The PDK used here is ASAP7 with modified .lib files: the timing, capacitance and power values were changed, while the .lef, .gds and wire RC files are unchanged. All results below are for the modified .lib, and differ from what the original PDK gives.

## src/rtl/mem_access_pkg.sv

```systemverilog
`default_nettype none
// ============================================================================
// Module      : mem_access_pkg
// Description : Shared types and constants for the memory access unit:
//               FSM state encoding, requester port id and default depth.
// Revision    : 1.0 - initial release
// ============================================================================
package mem_access_pkg;

    // Access FSM: arbitrate in IDLE, drive memory in ACCESS, hold response in RESP
    typedef enum logic [1:0] {
        IDLE   = 2'd0,
        ACCESS = 2'd1,
        RESP   = 2'd2
    } state_t;

    // Which requester owns the in-flight access
    typedef enum logic {
        PORT_IF = 1'b0,
        PORT_D  = 1'b1
    } port_id_t;

    // Default number of addressable memory words
    localparam int unsigned c_MEM_DEPTH_DEFAULT = 513;

endpackage : mem_access_pkg
`default_nettype wire

```

## src/rtl/mem_access_arb.sv

```systemverilog
`default_nettype none
// ============================================================================
// Module      : mem_access_arb
// Description : Fixed-priority two-requester arbiter. Request/grant bit 1 is
//               the data port and always wins over bit 0 (instruction fetch).
//               Grants are one-hot and only issued while enabled.
// Revision    : 1.0 - initial release
// ============================================================================
module mem_access_arb (
    input  logic       i_en,
    input  logic [1:0] i_req,
    output logic [1:0] o_gnt
);

    // Data port has absolute priority; fetch only when data is not asking
    always_comb begin
        o_gnt    = 2'b00;
        o_gnt[1] = i_en & i_req[1];
        o_gnt[0] = i_en & i_req[0] & ~i_req[1];
    end

endmodule : mem_access_arb
`default_nettype wire

```

## src/rtl/mem_access_unit.sv

```systemverilog
`default_nettype none
// ============================================================================
// Module      : mem_access_unit
// Description : Shares one single-port memory between an instruction-fetch
//               port and a data port. Each access takes a grant cycle, one
//               ACCESS cycle driving the memory, and a RESP phase held until
//               the owning requester accepts the response.
//               Optional feature macro: MEM_BOUNDS_CHECK_EN - accesses at or
//               beyond MEM_DEPTH are blocked and answered with rsp_err.
// Revision    : 1.0 - initial release
// ============================================================================
module mem_access_unit
    import mem_access_pkg::*;
#(
    parameter int unsigned MEM_DEPTH = c_MEM_DEPTH_DEFAULT
) (
    input  logic        Clk,
    input  logic        Reset,
    // instruction-fetch port
    input  logic        if_req,
    input  logic [31:0] if_addr,
    output logic        if_gnt,
    output logic        if_rvalid,
    output logic [31:0] if_rdata,
    input  logic        if_rready,
    // data port
    input  logic        d_req,
    input  logic        d_we,
    input  logic [31:0] d_addr,
    input  logic [31:0] d_wdata,
    output logic        d_gnt,
    output logic        d_rvalid,
    output logic [31:0] d_rdata,
    input  logic        d_rready,
    // shared response error
    output logic        rsp_err,
    // memory side
    output logic [31:0] Address,
    output logic [31:0] writeData,
    output logic        writeEnable,
    input  logic [31:0] MemData
);

    state_t      r_state;
    port_id_t    r_port;
    logic        r_we;
    logic [31:0] r_addr;
    logic [31:0] r_wdata;
    logic [31:0] r_rdata;
    logic        r_err;
    logic        r_if_rvalid;
    logic        r_d_rvalid;

    logic        w_arb_en;
    logic [1:0]  w_gnt;
    logic        w_oob;
    logic        w_rsp_done;

    // A grant taken during reset would be discarded, so do not advertise one
    assign w_arb_en = (r_state == IDLE) && !Reset;

    mem_access_arb u_arb (
        .i_en  (w_arb_en),
        .i_req ({d_req, if_req}),
        .o_gnt (w_gnt)
    );

    assign d_gnt  = w_gnt[1];
    assign if_gnt = w_gnt[0];

`ifdef MEM_BOUNDS_CHECK_EN
    localparam logic [31:0] c_MEM_DEPTH_W = 32'(MEM_DEPTH);
    // Captured address outside the attached memory
    assign w_oob = (r_addr >= c_MEM_DEPTH_W);
`else
    assign w_oob = 1'b0;
`endif

    // Response accepted by the port that owns it; other port's rready is ignored
    assign w_rsp_done = (r_port == PORT_IF) ? (r_if_rvalid & if_rready)
                                            : (r_d_rvalid  & d_rready);

    // Memory strobe only in ACCESS, never under reset or for blocked addresses
    assign writeEnable = (r_state == ACCESS) && r_we && !w_oob && !Reset;
    assign Address     = r_addr;
    assign writeData   = r_wdata;

    assign if_rvalid = r_if_rvalid;
    assign d_rvalid  = r_d_rvalid;
    assign if_rdata  = (r_port == PORT_IF) ? r_rdata : 32'h0;
    assign d_rdata   = (r_port == PORT_D)  ? r_rdata : 32'h0;
    assign rsp_err   = r_err;

    // Access FSM with request capture and registered response outputs
    always_ff @(posedge Clk) begin
        if (Reset) begin
            r_state     <= IDLE;
            r_port      <= PORT_IF;
            r_we        <= 1'b0;
            r_addr      <= 32'h0;
            r_wdata     <= 32'h0;
            r_rdata     <= 32'h0;
            r_err       <= 1'b0;
            r_if_rvalid <= 1'b0;
            r_d_rvalid  <= 1'b0;
        end else begin
            case (r_state)
                IDLE: begin
                    if (w_gnt[1]) begin
                        r_addr  <= d_addr;
                        r_wdata <= d_wdata;
                        r_we    <= d_we;
                        r_port  <= PORT_D;
                        r_state <= ACCESS;
                    end else if (w_gnt[0]) begin
                        r_addr  <= if_addr;
                        r_wdata <= 32'h0;
                        r_we    <= 1'b0;
                        r_port  <= PORT_IF;
                        r_state <= ACCESS;
                    end
                end
                ACCESS: begin
                    r_rdata     <= (r_we || w_oob) ? 32'h0 : MemData;
                    r_err       <= w_oob;
                    r_if_rvalid <= (r_port == PORT_IF);
                    r_d_rvalid  <= (r_port == PORT_D);
                    r_state     <= RESP;
                end
                RESP: begin
                    if (w_rsp_done) begin
                        r_if_rvalid <= 1'b0;
                        r_d_rvalid  <= 1'b0;
                        r_err       <= 1'b0;
                        r_state     <= IDLE;
                    end
                end
                default: begin
                    r_state <= IDLE;
                end
            endcase
        end
    end

endmodule : mem_access_unit
`default_nettype wire

```

## config.mk

```make
export PLATFORM = asap7
export DESIGN_NAME = mem_access_unit
export DESIGN_NICKNAME = d
export VERILOG_FILES = /design/src/rtl/mem_access_pkg.sv /design/src/rtl/mem_access_arb.sv /design/src/rtl/mem_access_unit.sv
export SDC_FILE = /design/constraint.sdc
export NUM_CORES = 1
export LEC_CHECK = 0
export BC_NLDM_LIB_FILES = /design/modified/asap7sc7p5t_AO_RVT_FF_nldm_211120.lib /design/modified/asap7sc7p5t_INVBUF_RVT_FF_nldm_220122.lib /design/modified/asap7sc7p5t_OA_RVT_FF_nldm_211120.lib /design/modified/asap7sc7p5t_SIMPLE_RVT_FF_nldm_211120.lib /design/modified/asap7sc7p5t_SEQ_RVT_FF_nldm_220123.lib
export BUFFER_PORTS_ARGS = -buffer_cell BUFx2_ASAP7_75t_R
export CORE_MARGIN = 1.5
export CORE_UTILIZATION = 50
export CORNER = BC
export CTS_BUF_LIST = BUFx8_ASAP7_75t_R
export CTS_CLUSTER_DIAMETER = 8
export DETAILED_ROUTE_END_ITERATION = 7
export PLACE_DENSITY = 0.84
export SETUP_SLACK_MARGIN = 15.0
export SYNTH_ARGS = -nofsm -noshare
export SYNTH_HDL_FRONTEND = slang
export SYNTH_SLANG_ARGS = --single-unit
```

## constraint.sdc

```tcl
# times in ps, capacitances in fF
create_clock -name Clk -period 250 [get_ports Clk]
set_input_delay 75 -clock Clk [delete_from_list [all_inputs] [get_ports Clk]]
set_output_delay 75 -clock Clk [all_outputs]
set_load 2 [all_outputs]
```

## asap7_excerpts/config.mk

```make
# Excerpt of asap7/config.mk
# The design's config.mk overrides what is set with ?=.
export DONT_USE_CELLS          = *x1p*_ASAP7* *xp*_ASAP7*
export DONT_USE_CELLS          += SDF* ICG*
export IO_PLACER_H             ?= M4
export IO_PLACER_V             ?= M5
export PLACE_DENSITY ?= 0.60
export MIN_ROUTING_LAYER       ?= M2
export MIN_CLK_ROUTING_LAYER   ?= M4
export MAX_ROUTING_LAYER       ?= M7
```

## asap7_excerpts/tech.lef

```lef
# Excerpt of asap7/lef/asap7_tech_1x_201209.lef
LAYER M1
  TYPE ROUTING ;
  DIRECTION VERTICAL ;
  PITCH 0.036 ;
  WIDTH 0.018 ;
END M1
LAYER M2
  TYPE ROUTING ;
  DIRECTION HORIZONTAL ;
  WIDTH 0.018 ;
  PITCH 0.045 0.036 ;
END M2
LAYER M3
  TYPE ROUTING ;
  DIRECTION VERTICAL ;
  PITCH 0.036 ;
  WIDTH 0.018 ;
END M3
LAYER M4
  TYPE ROUTING ;
  DIRECTION HORIZONTAL ;
  PITCH 0.048 ;
  WIDTH 0.024 ;
END M4
LAYER M5
  TYPE ROUTING ;
  DIRECTION VERTICAL ;
  PITCH 0.048 ;
  WIDTH 0.024 ;
END M5
LAYER M6
  TYPE ROUTING ;
  DIRECTION HORIZONTAL ;
  PITCH 0.064 ;
  WIDTH 0.032 ;
END M6
LAYER M7
  TYPE ROUTING ;
  DIRECTION VERTICAL ;
  PITCH 0.064 ;
  WIDTH 0.032 ;
  TYPE ROUTING ;
  DIRECTION VERTICAL ;
END M7
# Excerpt of asap7/lef/asap7sc7p5t_28_R_1x_220121a.lef
SITE asap7sc7p5t
  CLASS CORE ;
  SIZE 0.054 BY 0.270 ;
END asap7sc7p5t
```

## asap7_excerpts/setRC.tcl

```tcl
# Excerpt of asap7/setRC.tcl
# kohm/um and fF/um, for estimates until the routed wires are extracted.
set_layer_rc -layer M2 -resistance 4.62311E-02 -capacitance 1.84542E-01
set_layer_rc -layer M3 -resistance 3.63251E-02 -capacitance 1.53955E-01
set_layer_rc -layer M4 -resistance 2.03083E-02 -capacitance 1.89434E-01
set_layer_rc -layer M5 -resistance 1.93005E-02 -capacitance 1.71593E-01
set_layer_rc -layer M6 -resistance 1.18619E-02 -capacitance 1.76146E-01
set_layer_rc -layer M7 -resistance 1.25311E-02 -capacitance 1.47030E-01
set_wire_rc -signal -resistance 3.23151E-02 -capacitance 1.73323E-01
set_wire_rc -clock -resistance 5.13971E-02 -capacitance 1.44549E-01
```

## asap7_excerpts/modified/cells.lib

```liberty
/* Modified .lib (not the original ASAP7 values) */
/* An excerpt, not the whole library; the values are the modified ones that the flow read. Cells:
   for some kinds of gate, the type with the most instances after synthesis (run 1). Some cells of
   the worst setup path after layout (run 1) are included. Some of that path's arcs have their delay
   table, with only the index points near the path's slews and loads. Further tables are examples,
   with their first few index points only. Units and nominal conditions, the same in each file, are
   given once. Other cells, attributes and tables are omitted. */
/* /design/modified/asap7sc7p5t_AO_RVT_FF_nldm_211120.lib (modified) */
library (asap7sc7p5t_AO_RVT_FF_nldm_211120) {
  delay_model : table_lookup;
  capacitive_load_unit (1,ff);
  leakage_power_unit : "1pW";
  time_unit : "1ps";
  voltage_unit : "1V";
  nom_voltage : 0.77;
  lu_table_template (delay_template_7x7_x1) {
    variable_1 : input_net_transition;
    variable_2 : total_output_net_capacitance;
  }
  cell (AO22x1_ASAP7_75t_R) {
    area : 0.13122;
    leakage_power () {
      value : 161.725;
    }
    pin (Y) {
      direction : output;
      function : "(A1 * A2) + (B1 * B2)";
      timing () {
        related_pin : "A1";
        timing_sense : positive_unate;
        timing_type : combinational;
        cell_rise (delay_template_7x7_x1) {
          index_1 ("5, 10");
          index_2 ("0.72, 1.44, 2.88");
          values ( \
            "11.6835, 13.5518, 16.7756", \
            "12.4074, 14.2733, 17.497" \
          );
        }
      }
    }
    pin (A1) {
      direction : input;
      capacitance : 0.493994;
      rise_capacitance : 0.493994;
      fall_capacitance : 0.493716;
    }
    pin (A2) {
      direction : input;
      capacitance : 0.536801;
      rise_capacitance : 0.53021;
      fall_capacitance : 0.536801;
    }
    pin (B1) {
      direction : input;
      capacitance : 0.522988;
      rise_capacitance : 0.522988;
      fall_capacitance : 0.51681;
    }
    pin (B2) {
      direction : input;
      capacitance : 0.554694;
      rise_capacitance : 0.554694;
      fall_capacitance : 0.554007;
    }
  }
}
/* /design/modified/asap7sc7p5t_INVBUF_RVT_FF_nldm_220122.lib (modified) */
library (asap7sc7p5t_INVBUF_RVT_FF_nldm_211120) {
  lu_table_template (delay_template_7x7_x1) {
    variable_1 : input_net_transition;
    variable_2 : total_output_net_capacitance;
  }
  cell (BUFx10_ASAP7_75t_R) {
    area : 0.20412;
    pin (Y) {
      direction : output;
      function : "A";
      timing () {
        related_pin : "A";
        timing_sense : positive_unate;
        timing_type : combinational;
        cell_fall (delay_template_7x7_x1) {
          index_1 ("10, 20, 40");
          index_2 ("5.76, 11.52, 23.04");
          values ( \
            "17.1084, 19.2274, 22.738", \
            "20.4719, 22.5683, 26.0479", \
            "26.0243, 28.2054, 31.7775" \
          );
        }
      }
    }
    pin (A) {
      direction : input;
      capacitance : 1.74937;
      rise_capacitance : 1.74729;
      fall_capacitance : 1.74937;
    }
  }
  cell (BUFx2_ASAP7_75t_R) {
    area : 0.0729;
    leakage_power () {
      value : 114.812;
    }
    pin (Y) {
      direction : output;
      function : "A";
      timing () {
        related_pin : "A";
        timing_sense : positive_unate;
        timing_type : combinational;
        cell_fall (delay_template_7x7_x1) {
          index_1 ("5, 10, 20");
          index_2 ("1.44, 2.88");
          values ( \
            "13.1272, 15.2934", \
            "14.7323, 16.9002", \
            "17.7954, 19.9718" \
          );
        }
      }
    }
    pin (A) {
      direction : input;
      capacitance : 0.755925;
      rise_capacitance : 0.755925;
      fall_capacitance : 0.755485;
    }
  }
  cell (BUFx6f_ASAP7_75t_R) {
    area : 0.1458;
    pin (Y) {
      direction : output;
      function : "A";
      timing () {
        related_pin : "A";
        timing_sense : positive_unate;
        timing_type : combinational;
        cell_fall (delay_template_7x7_x1) {
          index_1 ("10, 20");
          index_2 ("5.76, 11.52, 23.04");
          values ( \
            "14.6844, 17.3901, 22.1452", \
            "17.723, 20.3791, 25.1315" \
          );
        }
      }
    }
    pin (A) {
      direction : input;
      capacitance : 1.74644;
      rise_capacitance : 1.74644;
      fall_capacitance : 1.7418;
    }
  }
  cell (INVx1_ASAP7_75t_R) {
    area : 0.04374;
    leakage_power () {
      value : 52.8382;
    }
    pin (Y) {
      direction : output;
      function : "!A";
      timing () {
        related_pin : "A";
        timing_sense : negative_unate;
        timing_type : combinational;
        cell_rise (delay_template_7x7_x1) {
          index_1 ("5, 10, 20");
          index_2 ("0.72, 1.44, 2.88");
          values ( \
            "5.19954, 7.1766, 11.048", \
            "6.6792, 8.86013, 12.7141", \
            "8.7732, 11.6701, 16.235" \
          );
        }
      }
    }
    pin (A) {
      direction : input;
      capacitance : 0.64953;
      rise_capacitance : 0.649494;
      fall_capacitance : 0.64953;
    }
  }
}
/* /design/modified/asap7sc7p5t_OA_RVT_FF_nldm_211120.lib (modified) */
library (asap7sc7p5t_OA_RVT_FF_nldm_211120) {
  lu_table_template (delay_template_7x7_x1) {
    variable_1 : input_net_transition;
    variable_2 : total_output_net_capacitance;
  }
  power_lut_template (power_template_7x7_x1) {
    variable_1 : input_transition_time;
    variable_2 : total_output_net_capacitance;
  }
  cell (OA21x2_ASAP7_75t_R) {
    area : 0.10206;
    leakage_power () {
      value : 273.488;
    }
    pin (Y) {
      direction : output;
      function : "(A1 * B) + (A2 * B)";
      timing () {
        related_pin : "A1";
        timing_sense : positive_unate;
        timing_type : combinational;
        cell_rise (delay_template_7x7_x1) {
          index_1 ("5, 10");
          index_2 ("1.44, 2.88");
          values ( \
            "17.0425, 19.8", \
            "18.635, 21.3931" \
          );
        }
      }
      internal_power () {
        related_pin : "B";
        when : "(!A1 * A2)";
        rise_power (power_template_7x7_x1) {
          index_1 ("5, 10, 20");
          index_2 ("1.44, 2.88, 5.76");
          values ( \
            "0.298485, 0.312298, 0.327691", \
            "0.290374, 0.303271, 0.319482", \
            "0.283836, 0.293065, 0.29875" \
          );
        }
      }
    }
    pin (A1) {
      direction : input;
      capacitance : 0.791497;
      rise_capacitance : 0.780954;
      fall_capacitance : 0.791497;
    }
    pin (A2) {
      direction : input;
      capacitance : 0.830067;
      rise_capacitance : 0.830067;
      fall_capacitance : 0.829979;
    }
    pin (B) {
      direction : input;
      capacitance : 0.814491;
      rise_capacitance : 0.814491;
      fall_capacitance : 0.805443;
    }
  }
}
/* /design/modified/asap7sc7p5t_SIMPLE_RVT_FF_nldm_211120.lib (modified) */
library (asap7sc7p5t_SIMPLE_RVT_FF_nldm_250407) {
  lu_table_template (delay_template_7x7) {
    variable_1 : input_net_transition;
    variable_2 : total_output_net_capacitance;
  }
  power_lut_template (power_template_7x7) {
    variable_1 : input_transition_time;
    variable_2 : total_output_net_capacitance;
  }
  cell (AND2x2_ASAP7_75t_R) {
    area : 0.08748;
    cell_leakage_power : 131.601;
    leakage_power () {
      value : 131.601;
    }
    pin (Y) {
      direction : output;
      function : "(A * B)";
      timing () {
        related_pin : "A";
        timing_sense : positive_unate;
        timing_type : combinational;
        cell_fall (delay_template_7x7) {
          index_1 ("10, 20, 40");
          index_2 ("1.44, 2.88");
          values ( \
            "17.809, 20.2458", \
            "21.401, 23.8389", \
            "27.0881, 29.6337" \
          );
        }
      }
      internal_power () {
        related_pin : "B";
        rise_power (power_template_7x7) {
          index_1 ("5, 10, 20");
          index_2 ("1.44, 2.88, 5.76");
          values ( \
            "0.664095, 0.686272, 0.707617", \
            "0.654053, 0.673438, 0.696943", \
            "0.641416, 0.653406, 0.678583" \
          );
        }
      }
    }
    pin (A) {
      direction : input;
      capacitance : 0.735185;
      rise_capacitance : 0.735185;
      fall_capacitance : 0.720507;
    }
    pin (B) {
      direction : input;
      capacitance : 0.750114;
      rise_capacitance : 0.748981;
      fall_capacitance : 0.750114;
    }
  }
  cell (NAND2x1_ASAP7_75t_R) {
    area : 0.08748;
    cell_leakage_power : 130.711;
    leakage_power () {
      value : 130.711;
    }
    pin (Y) {
      direction : output;
      function : "(!A) + (!B)";
      timing () {
        related_pin : "A";
        timing_sense : negative_unate;
        timing_type : combinational;
        cell_rise (delay_template_7x7) {
          index_1 ("5, 10");
          index_2 ("0.72, 1.44, 2.88");
          values ( \
            "6.1264, 7.70819, 10.7829", \
            "7.42124, 9.01248, 12.1082" \
          );
        }
      }
    }
    pin (A) {
      direction : input;
      capacitance : 1.32715;
      rise_capacitance : 1.32715;
      fall_capacitance : 1.28573;
    }
    pin (B) {
      direction : input;
      capacitance : 1.32908;
      rise_capacitance : 1.3271;
      fall_capacitance : 1.32908;
    }
  }
  cell (NOR2x1_ASAP7_75t_R) {
    area : 0.08748;
    cell_leakage_power : 56.8824;
    leakage_power () {
      value : 56.8824;
    }
    pin (Y) {
      direction : output;
      function : "(!A * !B)";
      timing () {
        related_pin : "A";
        timing_sense : negative_unate;
        timing_type : combinational;
        cell_rise (delay_template_7x7) {
          index_1 ("5, 10, 20");
          index_2 ("0.72, 1.44");
          values ( \
            "5.90341, 7.54702", \
            "6.96379, 8.65986", \
            "8.3299, 10.3521" \
          );
        }
      }
    }
    pin (A) {
      direction : input;
      capacitance : 1.38359;
      rise_capacitance : 1.33699;
      fall_capacitance : 1.38359;
    }
    pin (B) {
      direction : input;
      capacitance : 1.40232;
      rise_capacitance : 1.40232;
      fall_capacitance : 1.39983;
    }
  }
  cell (OR3x1_ASAP7_75t_R) {
    area : 0.08748;
    cell_leakage_power : 129.596;
    leakage_power () {
      value : 129.596;
    }
    pin (Y) {
      direction : output;
      function : "(A) + (B) + (C)";
      timing () {
        related_pin : "A";
        timing_sense : positive_unate;
        timing_type : combinational;
        cell_rise (delay_template_7x7) {
          index_1 ("5, 10, 20");
          index_2 ("0.72, 1.44, 2.88");
          values ( \
            "5.89146, 7.119, 9.41982", \
            "6.7214, 7.95049, 10.2557", \
            "7.85502, 9.10181, 11.4386" \
          );
        }
      }
    }
    pin (A) {
      direction : input;
      capacitance : 0.862877;
      rise_capacitance : 0.862877;
      fall_capacitance : 0.861256;
    }
    pin (B) {
      direction : input;
      capacitance : 0.809407;
      rise_capacitance : 0.793927;
      fall_capacitance : 0.809407;
    }
    pin (C) {
      direction : input;
      capacitance : 0.853074;
      rise_capacitance : 0.835775;
      fall_capacitance : 0.853074;
    }
  }
  cell (TIELOx1_ASAP7_75t_R) {
    area : 0.04374;
    cell_leakage_power : 2.73241;
    leakage_power () {
      value : 2.73241;
    }
    pin (L) {
      direction : output;
      function : "0";
    }
  }
}
/* /design/modified/asap7sc7p5t_SEQ_RVT_FF_nldm_220123.lib (modified) */
library (asap7sc7p5t_SEQ_RVT_FF_nldm_220123) {
  lu_table_template (delay_template_7x7) {
    variable_1 : input_net_transition;
    variable_2 : total_output_net_capacitance;
  }
  power_lut_template (passive_power_template_7x1) {
    variable_1 : input_transition_time;
  }
  cell (DFFHQNx1_ASAP7_75t_R) {
    area : 0.2916;
    leakage_power () {
      value : 227.554;
    }
    pin (QN) {
      direction : output;
      function : "IQN";
    }
    pin (CLK) {
      direction : input;
      capacitance : 0.673393;
      rise_capacitance : 0.667509;
      fall_capacitance : 0.673393;
      internal_power () {
        when : "(!D * !QN)";
        fall_power (passive_power_template_7x1) {
          index_1 ("5, 10, 20");
          values ( \
            "1.40148, 1.39017, 1.3801" \
          );
        }
      }
    }
    pin (D) {
      direction : input;
      capacitance : 0.801542;
      rise_capacitance : 0.801542;
      fall_capacitance : 0.79884;
    }
    ff (IQN,IQNN) {
      clocked_on : "CLK";
      next_state : "!D";
    }
  }
  cell (DFFHQNx2_ASAP7_75t_R) {
    area : 0.30618;
    pin (QN) {
      direction : output;
      function : "IQN";
      timing () {
        related_pin : "CLK";
        timing_sense : non_unate;
        timing_type : rising_edge;
        cell_fall (delay_template_7x7) {
          index_1 ("10, 20");
          index_2 ("1.44, 2.88");
          values ( \
            "44.3556, 48.7249", \
            "47.2812, 51.6498" \
          );
        }
      }
    }
    pin (CLK) {
      direction : input;
      capacitance : 0.673327;
      rise_capacitance : 0.667465;
      fall_capacitance : 0.673327;
    }
    pin (D) {
      direction : input;
      capacitance : 0.801803;
      rise_capacitance : 0.801803;
      fall_capacitance : 0.799067;
    }
    ff (IQN,IQNN) {
      clocked_on : "CLK";
      next_state : "!D";
    }
  }
}
```

# results with the modified .lib
Yosys cells after proc, flatten, opt, wreduce, memory -nomap -nowiden
Cells that the tools add are included.

$mul: 0. Add/sub/neg operators: 0. Reduce and logical (&&, ||, !) cells: 10. Multiplexer cells: 19. Magnitude comparators: 0. Div/mod/pow operators: 0. Shifts and indexed selects: 0. Equality and inequality tests: 4. Bitwise gates (word level): 7.

Operators with widths (number): 32-bit two-way mux (7); 2-bit two-way mux (3); 1-bit case mux with 2 select lines (3); 2-bit case mux with 3 select lines (1); 2-bit AND reduction (3); 1-bit AND (5); 1-bit two-way mux (5); 2-bit nonzero test (2); 1-bit logical AND (3); 3-bit != test, second input constant (1); 2-bit by 1-bit == test with 1-bit output, second input constant (1); 2-bit == test, second input constant (1); 2-bit zero test (1); 2-bit != test, second input constant (1); 1-bit NOT (2); 1-bit zero test (1).

Memories kept: 0. Output and inout bits: 134. Bits in read-only memories: 0. Logic and storage cells: 49. Bits in registers: 103. Input bits: 135. RAM bits: 0. Bits in latches: 0.

Depth between registers and ports, before layout
Gate-level depths: netlist (run 1).

Depth after elaboration: 7. Gate-level depth with buffers: 8. Mapped depth without buffers: 5.

Cells and area by module
A second synthesis (run 1) with hierarchy kept.

Cells, all modules: 596. Area total of the unflattened synthesis: 72.973 µm².

By module, submodules not included: mem_access_unit (area an instance 72.725 µm², times used 1, cells an instance 593, seq. area each 29.743 µm²); mem_access_arb (area an instance 0.248 µm², times used 1, cells an instance 3, seq. area each 0.000 µm²).

Least setup slack after synthesis (run 1)
No wires, ideal clock.

Kind: input -> output. From: in Reset. To: out if_gnt. Required time: 175.0 ps. Arrival time: 164.6 ps. Setup slack: 10.4 ps. Path buffers: 2. Stages on the path: 4. Path through: BUFx3 > INVx2 > BUFx2 > AND4x1.

Longest elaborated chain between the ends: 4.

RTL lines: start, declared (RTL line mem_access_unit.sv:18) `input logic Reset,`; 1-bit zero test (RTL line mem_access_unit.sv:60) `assign w_arb_en = (r_state == IDLE) && !Reset;`; 1-bit logical AND (RTL line mem_access_unit.sv:60); 1-bit AND (2 in series) (RTL line mem_access_arb.sv:19) `o_gnt[0] = i_en & i_req[0] & ~i_req[1];`; end, declared (RTL line mem_access_unit.sv:22) `output logic if_gnt,`.

Every way passes these cells.

Final worst setup path (run 1)
From: reg r_port. To: out if_rdata[20].

Longest elaborated chain between the ends: 1.

RTL lines: start, declared (RTL line mem_access_unit.sv:45) `port_id_t r_port;`; start signal, assigned (RTL line mem_access_unit.sv:98) `r_port <= PORT_IF;`; start signal, assigned (RTL line mem_access_unit.sv:113) `r_port <= PORT_D;`; start signal, assigned (RTL line mem_access_unit.sv:119) `r_port <= PORT_IF;`; 32-bit two-way mux (RTL line mem_access_unit.sv:90) `assign if_rdata = (r_port == PORT_IF) ? r_rdata : 32'h0;`; end, declared (RTL line mem_access_unit.sv:24) `output logic [31:0] if_rdata,`.

Every way passes these cells.

Cells and area after synthesis (run 1), for the excerpt's cell types
Instances and area: AND2x2 (number 120, area of all instances 10.498 µm²); DFFHQNx1 (number 102, area of all instances 29.743 µm²); INVx1 (number 101, area of all instances 4.418 µm²); OA21x2 (number 96, area of all instances 9.798 µm²); NOR2x1 (number 35, area of all instances 3.062 µm²); AO22x1 (number 33, area of all instances 4.330 µm²); BUFx2 (number 32, area of all instances 2.333 µm²); OR3x1 (number 3, area of all instances 0.262 µm²); BUFx6f (number 2, area of all instances 0.292 µm²); NAND2x1 (number 2, area of all instances 0.175 µm²); TIELOx1 (number 1, area of all instances 0.044 µm²); other types (15) (number 105, area of all instances 10.585 µm²); total (number 632, area of all instances 75.539 µm²).

Worst setup path after layout (run 1), arc by arc
With extracted wires. A load is pins plus wire; the timer also models wire resistance, so a delay can differ from the table's value at that load.

Kind: register -> output. Clock arrival at the launching flip-flop: 43.9 ps.

Arc by arc: DFFHQNx2 (arc CLK->QN, edge in and out rise->fall, input wire delay 0.0 ps, input slew 18.5 ps, fanout 1, output load 1.77 fF, arc delay 47.8 ps, arrival at the output 91.7 ps); BUFx6f (arc A->Y, edge in and out fall->fall, input wire delay 0.1 ps, input slew 18.4 ps, fanout 6, output load 14.81 fF, arc delay 20.6 ps, arrival at the output 112.5 ps); BUFx10 (arc A->Y, edge in and out fall->fall, input wire delay 0.9 ps, input slew 17.2 ps, fanout 11, output load 11.36 fF, arc delay 21.1 ps, arrival at the output 134.5 ps); AND2x2 (arc A->Y, edge in and out fall->fall, input wire delay 1.1 ps, input slew 12.1 ps, fanout 1, output load 0.91 fF, arc delay 17.6 ps, arrival at the output 153.2 ps); BUFx2 (arc A->Y, edge in and out fall->fall, input wire delay 0.1 ps, input slew 6.4 ps, fanout 1, output load 2.39 fF, arc delay 14.9 ps, arrival at the output 168.1 ps).

Arrival time: 168.4 ps. Required time: 175.0 ps. Setup slack: 6.6 ps.

# results with the modified .lib
==> results of run 1 <==
## what timing repair did
action                                  4_1_cts  5_1_grt
pin swaps                                     0        6
endpoints found under the setup margin       67       67
gates resized for setup                      13       20
cloned                                        3        1
setup buffers                                 5        3
## worst max-delay path: stages (launching register included)
cell and delay [ps]:
DFFHQNx2 48, BUFx6f 21, BUFx10 21, AND2x2 18, BUFx2 15
## per-stage QoR
| step | std cells | total power, mW | setup slack [ps] | hold WS (ps) | area, um2 |
|---|---|---|---|---|---|
| after floorplan | 632 | 1.776 | 16.53 | 55.80 | 75.58 |
| after detailed placement | 950 | 1.899 | 23.40 | 52.91 | 94.41 |
| after CTS | 974 | 2.437 | 6.627 | 39.21 | 98.63 |
| final | 978 | 2.450 | 6.607 | 40.56 | 99.99 |
| after global routing | 978 | 2.491 | 1.423 | 38.72 | 99.99 |
| after global placement | 950 | 1.898 | 24.48 | 53.02 | 94.41 |
## cell usage in the layout, fill, tap and decap left out, types with 9 or more instances in the layout
cell	count
AO21x1	33
BUFx6f	10
AND2x4	21
AND3x1	33
BUFx2	265
NOR2x1	35
BUFx8	9
DFFHQNx1	99
BUFx3	9
OA21x2	96
AO22x1	33
AND2x2	110
INVx1	100
## cell type report
class                           instances  share of cell area (%)
Clock buffer                            9                   1.575
Clock inverter                          7                   1.400
Inverter                              104                   4.652
Multi-Input combinational cell        376                   37.24
Sequential cell                       102                   29.79
Tap cell                               90                   2.625
Tie cell                                1                 0.04374
Timing Repair Buffer                  289                   22.67
## logic make-up after synthesis
group	count (synthesis)
buffers and inverters	153
and+or+nand+nor	208
AOI/OAI and AO/OA	168
DFF	102
other	1
## registers in the layout, indices dropped and copies added, names as in the netlist
register / flops
r_we: 1
writeData: 32
r_state: 2
r_rdata: 32
Address: 32
r_port: 1
d_rvalid: 1
if_rvalid: 1
## final timing paths
| kind | cells past startpoint | from | endpoint | slack (ps) |
|---|---|---|---|---|
| worst max-delay path | 4 | r_port | if_rdata[20] | 7 |
| worst min-delay path | 2 | d_we | r_we | 41 |
| worst max register to register | 8 | r_state[0] | Address[27] | 52 |
| worst min register to register | 2 | r_we | r_we | 54 |
## power breakdown
group          internal, mW  switching (mW)
Clock                 0.258           0.297
Sequential             1.31          0.0221
Combinational         0.318           0.241
Total                  1.89           0.560
## per-layer routing
layer / part of all wire [%] / vias up / GRT usage [%]
M5: 7.9 / 0 / 4.790
M6: 0 / 0 / 0
M7: 0 / - / 0
M3: 41 / 408 / 16.74
M4: 17 / 145 / 7.548
M2: 34 / 2954 / 18.79
M1: - / 2491 / -
==> results.txt, run 1 <==
The total of buffers placed on input and output ports is 267. The number of buffers added to fix hold violations after cts came out at 0. The clock tree root driver cell is BUFx8. The number of synthesized register bits is 102. The total track usage is 9.611%. The number of filler instances in the final layout is 787.

The clock passes through at most 2 buffers. The relative slew slack came out at 62.34%. Cells fill 67.14% of the core in the end. After detailed routing, the M4 layer carries 331 um of wire. The multi-input combinational cell area came out at 37.24 um2. The number of different library cells in the post-synthesis netlist is 26. The biggest area contributor in the post-synthesis netlist is DFFHQNx1. The H-tree depth is 3. The total via count after detailed routing came out at 5998. The via density per instance came out at 6.133.

After synthesis, the cell types taking the most area are DFFHQNx1 39%, AND2x2 14%, OA21x2 13%, INVx1 5.8%, AO22x1 5.7%. The maximum clock frequency came out at 4109 MHz. The clock slew at the register clock pins of the worst setup and hold paths is 18 ps. The floorplan die area came out at 233.8 um2.

Entering global routing, the biggest net connects 74 pins. The number of nets with antenna violations after detailed routing came out at 0. The total of endpoints with negative setup slack in the final report came out at 0. The share of synthesized flip-flops with an asynchronous set or reset is 0%. In this run the worst hold path is classified as in2reg. The static power due to leakage is 108.0 nW. The placer's final routability congestion estimate came out at 0.5569. After synthesis, the largest family of logic cells by area is simple AND/OR/NAND/NOR gates. The max-cap check violation count came out at 0. At the end of the flow, the number of nets in the layout was 1018. The portion of the clock cycle consumed by the worst path in the final layout came out at 97.36%. The worst setup path is launched from a flop.

The clock network latency to the later pin of the worst-skew pair is 44 ps. IR analysis of the VDD net gives a maximum drop of 6.460 mV. The overflow left after global routing is 0.

The initial standard-cell utilization of the core is 50.72%. The minimum clock period came out at 243.4 ps. Summing the areas of all fa, ha and maj instances in the mapped netlist gives 0% of the synthesized area. The leading register cell type out of synthesis is DFFHQNx1. The M3 routed wirelength came out at 776 um.

After the first detailed-routing iteration, the DRC count stood at 115. The region available for standard cell placement spans 148.9 um2. The count of unresolved DRC violations after routing came out at 0. Summed over its instances, the top area cell type makes up 39.37% of the synthesized netlist area. The area overhead of the layout relative to synthesis is 32.37%. A synthesized cell averages 0.1195 um2. Counting every sink on the clock net gives 102. STA classifies the critical path endpoint as a primary output. The area fraction in compound gates after synthesis is 23.45%. The sum of routed wire segments on M2 came out at 645 um. The worst path arrival time is 168 ps. For this run, the number of Yosys warnings is 1. The critical path in this run is classified as reg2out. After Yosys synthesis, XOR and XNOR cells account for 0% of the synthesized area.

The final hold violation count came out at 0. Sorting the synthesized cells by how often they occur yields 120 x AND2x2, 102 x DFFHQNx1, 101 x INVx1. The repair_antennas step left the layout with diodes totalling 0. The cell with the most instances after synthesis is AND2x2. Setup repair after global routing could not meet its margin everywhere. TritonCTS built the clock tree. The fraction of final layout cells sized beyond drive strength 1 is 61.04%.

The row count is 45. The data required time of the worst path is 175 ps. The total clock buffers created by CTS came out at 9.

Across the whole layout, storage elements account for 29.79 um2. The basic-gate share of the synthesized area counting and, or, nand and nor cells came out at 25.07%. The length of the first detailed-routing pass in iterations is 4. Counting every instance in the synthesized netlist gives 632. The detail-routed net length per standard cell came out at 1.946 um. In this run the horizontal extent of the chip is 15.29 um.

The HPWL after detailed placement came out at 1407 um. The wire length of the first global-routing pass came out at 2846 um. At the pin with the least slew margin, the transition time is 120.5 ps. The final layout contains routed wiring with a total length of 1903 um. The number of pins exceeding their max-slew limit in the final report came out at 0. The worst clock skew on the final layout is 2.914 ps. The number of nets in the synthesized netlist is 767. Summing every instance area after synthesis gives 75.54 um2. The die extent in y came out at 15.29 um. The share of the yosys chip area belonging to registers came out at 39.37%. The summed negative setup slack over all endpoints came out at 0 ps. Dividing total power by cell area gives a power density of 24500 mW/mm2. The number of global-route vias before repair came out at 5717. The maximum fanout count along the critical path is 11. During I/O placement, the number of pins put on the boundary was 269. The flow ran to the end, and the final reports show no timing, DRC or antenna violations.
(Power assumes the default switching activity.)
==> run 2: changes to the inputs <==
--- a/config.mk
+++ b/config.mk
@@ -6,7 +6,7 @@
 export NUM_CORES = 1
 export LEC_CHECK = 0
 export BC_NLDM_LIB_FILES = /design/modified/asap7sc7p5t_AO_RVT_FF_nldm_211120.lib /design/modified/asap7sc7p5t_INVBUF_RVT_FF_nldm_220122.lib /design/modified/asap7sc7p5t_OA_RVT_FF_nldm_211120.lib /design/modified/asap7sc7p5t_SIMPLE_RVT_FF_nldm_211120.lib /design/modified/asap7sc7p5t_SEQ_RVT_FF_nldm_220123.lib
-export BUFFER_PORTS_ARGS = -buffer_cell BUFx2_ASAP7_75t_R
+export BUFFER_PORTS_ARGS = -buffer_cell BUFx4_ASAP7_75t_R
 export CORE_MARGIN = 1.5
 export CORE_UTILIZATION = 50
 export CORNER = BC
# results with the modified .lib
==> results.txt, run 2 (same netlist as run 1, synthesis figures left out) <==
The run finished with clean final reports. The H-tree depth is 3. The number of sinks on the clock net came out at 102. The number of cells on the worst hold path came out at 2. The slew at the pin with the worst max-slew slack came out at 132.4 ps. The delay of the slowest cell on the worst path is 52 ps. The number of filler instances in the final layout is 705. The DRC marker count from the first detailed-route iteration is 170.

The data required time of the worst path is 175 ps. The total via count after detailed routing came out at 6280. The total buffers and inverters traversed by the critical path is 3. The count of nets left with antenna violations once routing finished came out at 0. The floorplan has 45 rows. TritonCTS built the clock tree.

The total of endpoints with negative setup slack in the final report is 0. The area growth from synthesis to layout is 47.98%. After clock tree synthesis, the clock-pin slew on the worst setup and hold paths is 17 ps. The number of top-level pins came out at 269.

The final hold violation count was 0. Summed over all nets, wire length on M3 after detailed routing comes to 927 um. The longest clock path from root to sink contains 2 buffers. The length of the first detailed-routing pass in iterations came out at 4. The core region is 148.9 um2. The total power divided by cell area is 22680 mW/mm2. The maximum clock frequency is 4086 MHz. Leaving out fill and tap cells, the most frequent cells in the layout are 224 x BUFx4, 100 x DFFHQNx1, 100 x INVx1. The total of buffers placed on input and output ports came out at 267. The number of cells on the worst reg-to-reg path is 8. The congestion estimate from routability-driven global placement came to 0.5559. The total overflow left after global routing is 0.

The die extent in y came out at 15.29 um. The initial standard-cell utilization of the core is 50.72%. The floorplan die width came out at 15.29 um. The library cell used most frequently in the layout, excluding fill and tap cells, is BUFx4. The clock tree root driver cell is BUFx8. The largest net degree at the start of global routing came out at 87. The static power due to leakage came out at 129.3 nW. The end point of the worst hold path is r_state[1]. For this block, wires on M2 add up to 695 um. Setup repair after global routing could not meet its margin everywhere.

The cell occurring most often along the worst timing path is BUFx6f. The HPWL after detailed placement is 1578 um. For the worst setup path, the data arrival time is 170 ps. The floorplan die area came out at 233.8 um2. The worst reg2reg path endpoint is Address[3]. The wire length of the first global-routing pass came out at 3224 um. For this run, design rule violations remaining after detail routing come to 0. In the finished design, the share of the clock period the worst path needs comes to 97.89%. The total clock buffers created by CTS came out at 9. The number of global-route vias before repair came out at 6441. The number of pins exceeding their max-slew limit in the final report is 0.

Max-cap violations in this run came to 0. The minimum clock period is 244.7 ps. The kind of critical path is reg2out. The repair_antennas step left the layout with diodes totalling 0. The fraction of final layout cells sized beyond drive strength 1 came out at 62.32%.

The worst min-delay path startpoint is Reset. The path class of the tightest hold or removal check is in2reg. The summed negative setup slack over all endpoints came out at 0 ps. In the final design database the tool counted 1027 nets.

The instance count on the critical path is 4. Across all register-to-register paths, the minimum setup slack is 33 ps. On the critical path, the stage with the largest delay is an instance of DFFHQNx2. The launch instance of the worst register-to-register path is r_state[0]. Summed over all layers, the routed wires come to 2131 um. The clock network latency to the later pin of the worst-skew pair is 44 ps. The routed length on M4 came out at 331 um. The nature of the critical path endpoint is a primary output. The relative slew slack is 58.61%.

In this run, post-CTS hold repair placed 0 buffers. STA classifies the critical path startpoint as a flop. Across all hold checks on the routed design, the worst slack comes to 42.63 ps. Across the VDD grid, the largest voltage drop is 7.221 mV. The top cell family by delay on the critical path is buffers and inverters. Traced cell by cell, the critical path runs through BUFx6f, BUFx6f, AND2x4, BUFx6f.

The detail-routed net length per standard cell came out at 2.159 um. The maximum fanout count along the critical path is 6. Using the TritonRoute via totals, the vias-per-cell ratio works out to 6.363.

The worst clock skew on the final layout is 3.088 ps. The total track usage came out at 10.91%.
## run 2: area by class of cell
cell class / instances / area (um2) / area share, %
clock buffers: 9 / 1.575 / 1.409
clock inverters: 7 / 0.5832 / 0.5217
inverters: 104 / 4.666 / 4.174
multi-input cells: 376 / 39.10 / 34.98
flip-flops and latches: 102 / 29.77 / 26.63
well taps: 90 / 2.624 / 2.348
tie cells: 1 / 0.04374 / 0.03913
repair buffers: 298 / 33.42 / 29.89
## run 2: how the worst max path moves through the flow
stage	start	slack [ps]	endpoint
after CTS	r_port	7	d_rdata[21]
after global placement	Reset	21	Address[0]
after global routing	r_port	1	if_rdata[25]
after floorplan	Reset	17	if_gnt
final	r_port	5	if_rdata[25]
after detailed placement	Reset	18	Address[0]
## run 2: worst reg2reg max path: stages, from the launching register on
cell and delay, ps:
DFFHQNx2 53, BUFx3 19, NAND2x2 6, OR3x2 17, INVx4 8, BUFx3 14
BUFx6f 19, AND2x2 55, OA21x2 18
## run 2: routing by layer
layer / GRT usage (%) / share of wire (%)
M4: 7.787 / 16
M5: 5.567 / 8.3
M6: 0 / 0
M7: 0 / 0
M2: 20.25 / 33
M3: 20.41 / 44
## run 2: what timing repair did
item / CTS / global route
setup endpoints to repair: 67 / 67
resized for setup: 148 / 12
gates cloned: 7 / 0
pin swaps: 2 / 2
setup buffers: 4 / 5
## run 2: per-stage QoR
step	area, um2	utilization [%]	setup slack [ps]	power, mW	cells
after global routing	111.8	75.06	1.117	2.575	987
after floorplan	75.58	-	16.53	1.776	632
after CTS	110.8	74.40	7.192	2.525	982
after global placement	102.6	68.87	20.58	1.976	955
after detailed placement	102.6	68.87	17.61	1.983	955
final	111.8	75.06	5.277	2.535	987
## run 2: report_power, final
part | switching (mW) | internal (mW) | total [mW]
registers | 0.0248 | 1.32 | 1.34
logic | 0.264 | 0.426 | 0.690
clock network | 0.268 | 0.237 | 0.504
total | 0.557 | 1.98 | 2.53
==> run 3: changes to the inputs <==
--- a/config.mk
+++ b/config.mk
@@ -5,10 +5,11 @@
 export SDC_FILE = /design/constraint.sdc
 export NUM_CORES = 1
 export LEC_CHECK = 0
+export ABC_AREA = 1
 export BC_NLDM_LIB_FILES = /design/modified/asap7sc7p5t_AO_RVT_FF_nldm_211120.lib /design/modified/asap7sc7p5t_INVBUF_RVT_FF_nldm_220122.lib /design/modified/asap7sc7p5t_OA_RVT_FF_nldm_211120.lib /design/modified/asap7sc7p5t_SIMPLE_RVT_FF_nldm_211120.lib /design/modified/asap7sc7p5t_SEQ_RVT_FF_nldm_220123.lib
 export BUFFER_PORTS_ARGS = -buffer_cell BUFx4_ASAP7_75t_R
 export CORE_MARGIN = 1.5
-export CORE_UTILIZATION = 50
+export CORE_UTILIZATION = 51
 export CORNER = BC
 export CTS_BUF_LIST = BUFx8_ASAP7_75t_R
 export CTS_CLUSTER_DIAMETER = 8
# results with the modified .lib
==> results.txt, run 3 <==
The nature of the critical path endpoint is a primary output. The TritonCTS clock tree is built. Sorting the synthesized cells by how often they occur yields 102 x DFFHQNx1, 100 x AOI21x1, 100 x NAND2x1. Entering global routing, the biggest net connects 77 pins.

After detailed routing, the average wire length per cell comes to 2.142 um. Leaving out fill and tap cells, the most frequent cells in the layout are 212 x BUFx4, 100 x AOI21x1, 100 x NAND2x1. The count of mapped cells out of synthesis came out at 708.

The largest vdd supply drop came out at 10.04 mV. The post-synthesis cell type with the largest combined area is DFFHQNx1. The total track usage is 10.79%. The maximum fanout count along the critical path is 9.

After synthesis, the cell types taking the most area are DFFHQNx1 36%, AOI21x1 14%, NAND2x1 11%, OR2x2 10%, NOR2x1 7.3%. Leaving out fill and tap cells, the most frequent cell in the layout is BUFx4. The congestion estimate from routability-driven global placement came to 0.5761. The total clock buffers created by CTS came out at 9. The H-tree was split into 3 levels. The portion of the clock cycle consumed by the worst path in the final layout came out at 100.1%. The floorplan step defined a die boundary enclosing 247.5 um2. The number of cells on the worst hold path came out at 2.

Walking the worst path, the cells encountered are BUFx6f, BUFx16f, NOR2x1, BUFx4f. The die extent in y is 15.73 um. The area overhead of the layout relative to synthesis came out at 44.27%.

Pin placement for this block handled 269 I/O pins. The number of buffers added to fix hold violations after cts is 0. The number of global-route vias before repair is 6862.

The count of unresolved DRC violations after routing came out at 0. The number of sinks on the clock net came out at 102. Measured against its own limit, the worst slew margin works out to 26.08%. Of the post-synthesis cell area, the dominant cell type holds 35.98%.

The minimum clock period is 250.3 ps. The worst setup path is launched from a flop. On the critical path, the stage with the largest delay is an instance of DFFHQNx2. The post-placement worst setup slack came out at 19.69 ps. Data arrives at the worst endpoint at 175 ps.

The routed length on M4 came out at 365 um. The slack of the critical path is -0.3281 ps. The number of synthesized register bits is 102. The data required time of the worst path is 175 ps. The final antenna diode count came out at 0. Synthesis instantiated 21 different standard cells from the library.

For this run, the number of Yosys warnings is 1. The DRC marker count from the first detailed-route iteration is 124. The share of the yosys chip area belonging to registers is 35.98%.

For this run, the top clock speed supported by timing is 3995 MHz. The static power due to leakage came out at 128.3 nW. The tree is rooted in a BUFx8. The number of pins exceeding their max-slew limit in the final report came out at 0.

The max-cap check violation count is 0. The post-synth net total is 843. The area of the placeable core is 157.6 um2. The number of cells on the worst reg-to-reg path is 7. The final hold violation count came out at 0. At the end of the flow the core is filled with cells to 75.67%. Setup repair after global routing could not meet its margin everywhere. The share of synthesized flip-flops with an asynchronous set or reset came out at 0%. The detailed router put a total of 739 um of wire on M2.

The overall routed net length is 2262 um. The row count is 46. The initial utilization of the core area, before any placement, comes to 52.45%.

The net count of the finished layout is 1094. After detailed routing, the number of vias per cell comes to 6.455. The M3 routed wirelength came out at 963 um. For this run, the leading register cell type out of synthesis is DFFHQNx1. The maximum root-to-sink buffer count is 2. By instance count, the leading cell after synthesis is DFFHQNx1. The checks that failed: negative setup slack.

Clock-pin slew was measured on the worst setup and hold paths at 18 ps. The flow ran to the end, but the final reports show violations. The per-instance average area after synthesis is 0.1168 um2. The delay of the slowest cell on the worst path came out at 55 ps. The slew at the pin with the worst max-slew slack came out at 236.5 ps.

For this design the ratio of total power to cell area is 23300 mW/mm2. The clock network latency to the later pin of the worst-skew pair is 44 ps. The HPWL after detailed placement is 1693 um. The cell area after synthesis came out at 82.67 um2.

The total via count after detailed routing is 6816. In this run the tool buffered the top-level ports with 267 buffer cells. Summed over all layers, the global routing overflow is 0. The total of endpoints with negative setup slack in the final report is 1. The path class of the tightest hold or removal check is reg2reg. The length of the first detailed-routing pass in iterations is 4. The worst clock skew on the final layout came out at 2.482 ps. The wire length of the first global-routing pass came out at 3434 um. The critical path in this run is classified as reg2out.

The floorplan die width came out at 15.73 um. The fraction of final layout cells sized beyond drive strength 1 is 47.20%. The number of nets with antenna violations after detailed routing came out at 0.
## run 3: cell types whose count changed in the layout (fill, tap and decap cells not counted), sizes merged, moves of 4 or more
cell,previous run,this run
AND2,131,2
OR2,0,99
NAND2,3,101
AOI21,3,100
OA21,96,0
INV,111,77
NOR2,35,69
AO22,33,0
OR4,0,33
OR3,4,0
## run 3: what timing repair did
item,CTS,global route
endpoints found under the setup margin,65,67
pin swaps,1,0
setup buffers,8,2
resized for setup,78,62
cloned,4,0
## run 3: critical path: cells and delay by family, from the launching register on
family | cells | cell delay (ps)
flip-flops | 1 | 55
buffers and inverters | 3 | 54
AND/OR/NAND/NOR | 1 | 12
## run 3: path summary, 6_finish.rpt
kind | slack (ps) | startpoint | end
max | -0.3 | r_port | d_rdata[12]
min | 42 | writeData[27] | writeData[27]
max reg2reg | 30 | r_state[1] | Address[3]
min reg2reg | 42 | writeData[27] | writeData[27]
## run 3: cells by family after synthesis
group	count (synthesis)	synth area share, %
compound gates	136	18.06
xor+xnor	1	0.1940
buf+inv	131	9.242
flops	102	35.98
other cells	1	0.05291
simple gates	337	36.47
## run 3: metrics by stage
step / hold slack (ps) / instances / setup TNS, ps / instance area, um2 / total power, mW
3_3_place_gp: 41.95 / 1026 / 0 / 110.5 / 2.166
3_5_place_dp: 42.24 / 1026 / 0 / 110.5 / 2.173
5_1_grt: 41.66 / 1056 / -25.00 / 119.3 / 2.826
6_report: 42.26 / 1056 / -0.3281 / 119.3 / 2.778
2_1_floorplan: 41.24 / 708 / 0 / 82.67 / 1.919
4_1_cts: 42.45 / 1054 / 0 / 117.4 / 2.751
## run 3: metal layers
layer  part of all wire [%]  global-route usage (%)
M5                      8.6                   5.761
M6                        0                       0
M2                       33                   21.35
M3                       43                   18.60
M4                       16                   7.934
M7                        0                       0
## run 3: where the power goes
group	total, mW	internal, mW	switching [mW]	leakage, nW
clock	0.536	0.249	0.287	2.75
sequential	1.39	1.33	0.0650	25.3
combinational	0.851	0.496	0.355	100
## run 3: layout make-up
type / count / area, um2
repair buffers: 298 / 33.48
flip-flops and latches: 102 / 29.79
well taps: 92 / 2.683
fillers: 776 / 38.35
inverters: 73 / 3.324
tie cells: 1 / 0.04374
clock inverters: 7 / 1.327
multi-input cells: 474 / 47.05
clock buffers: 9 / 1.575
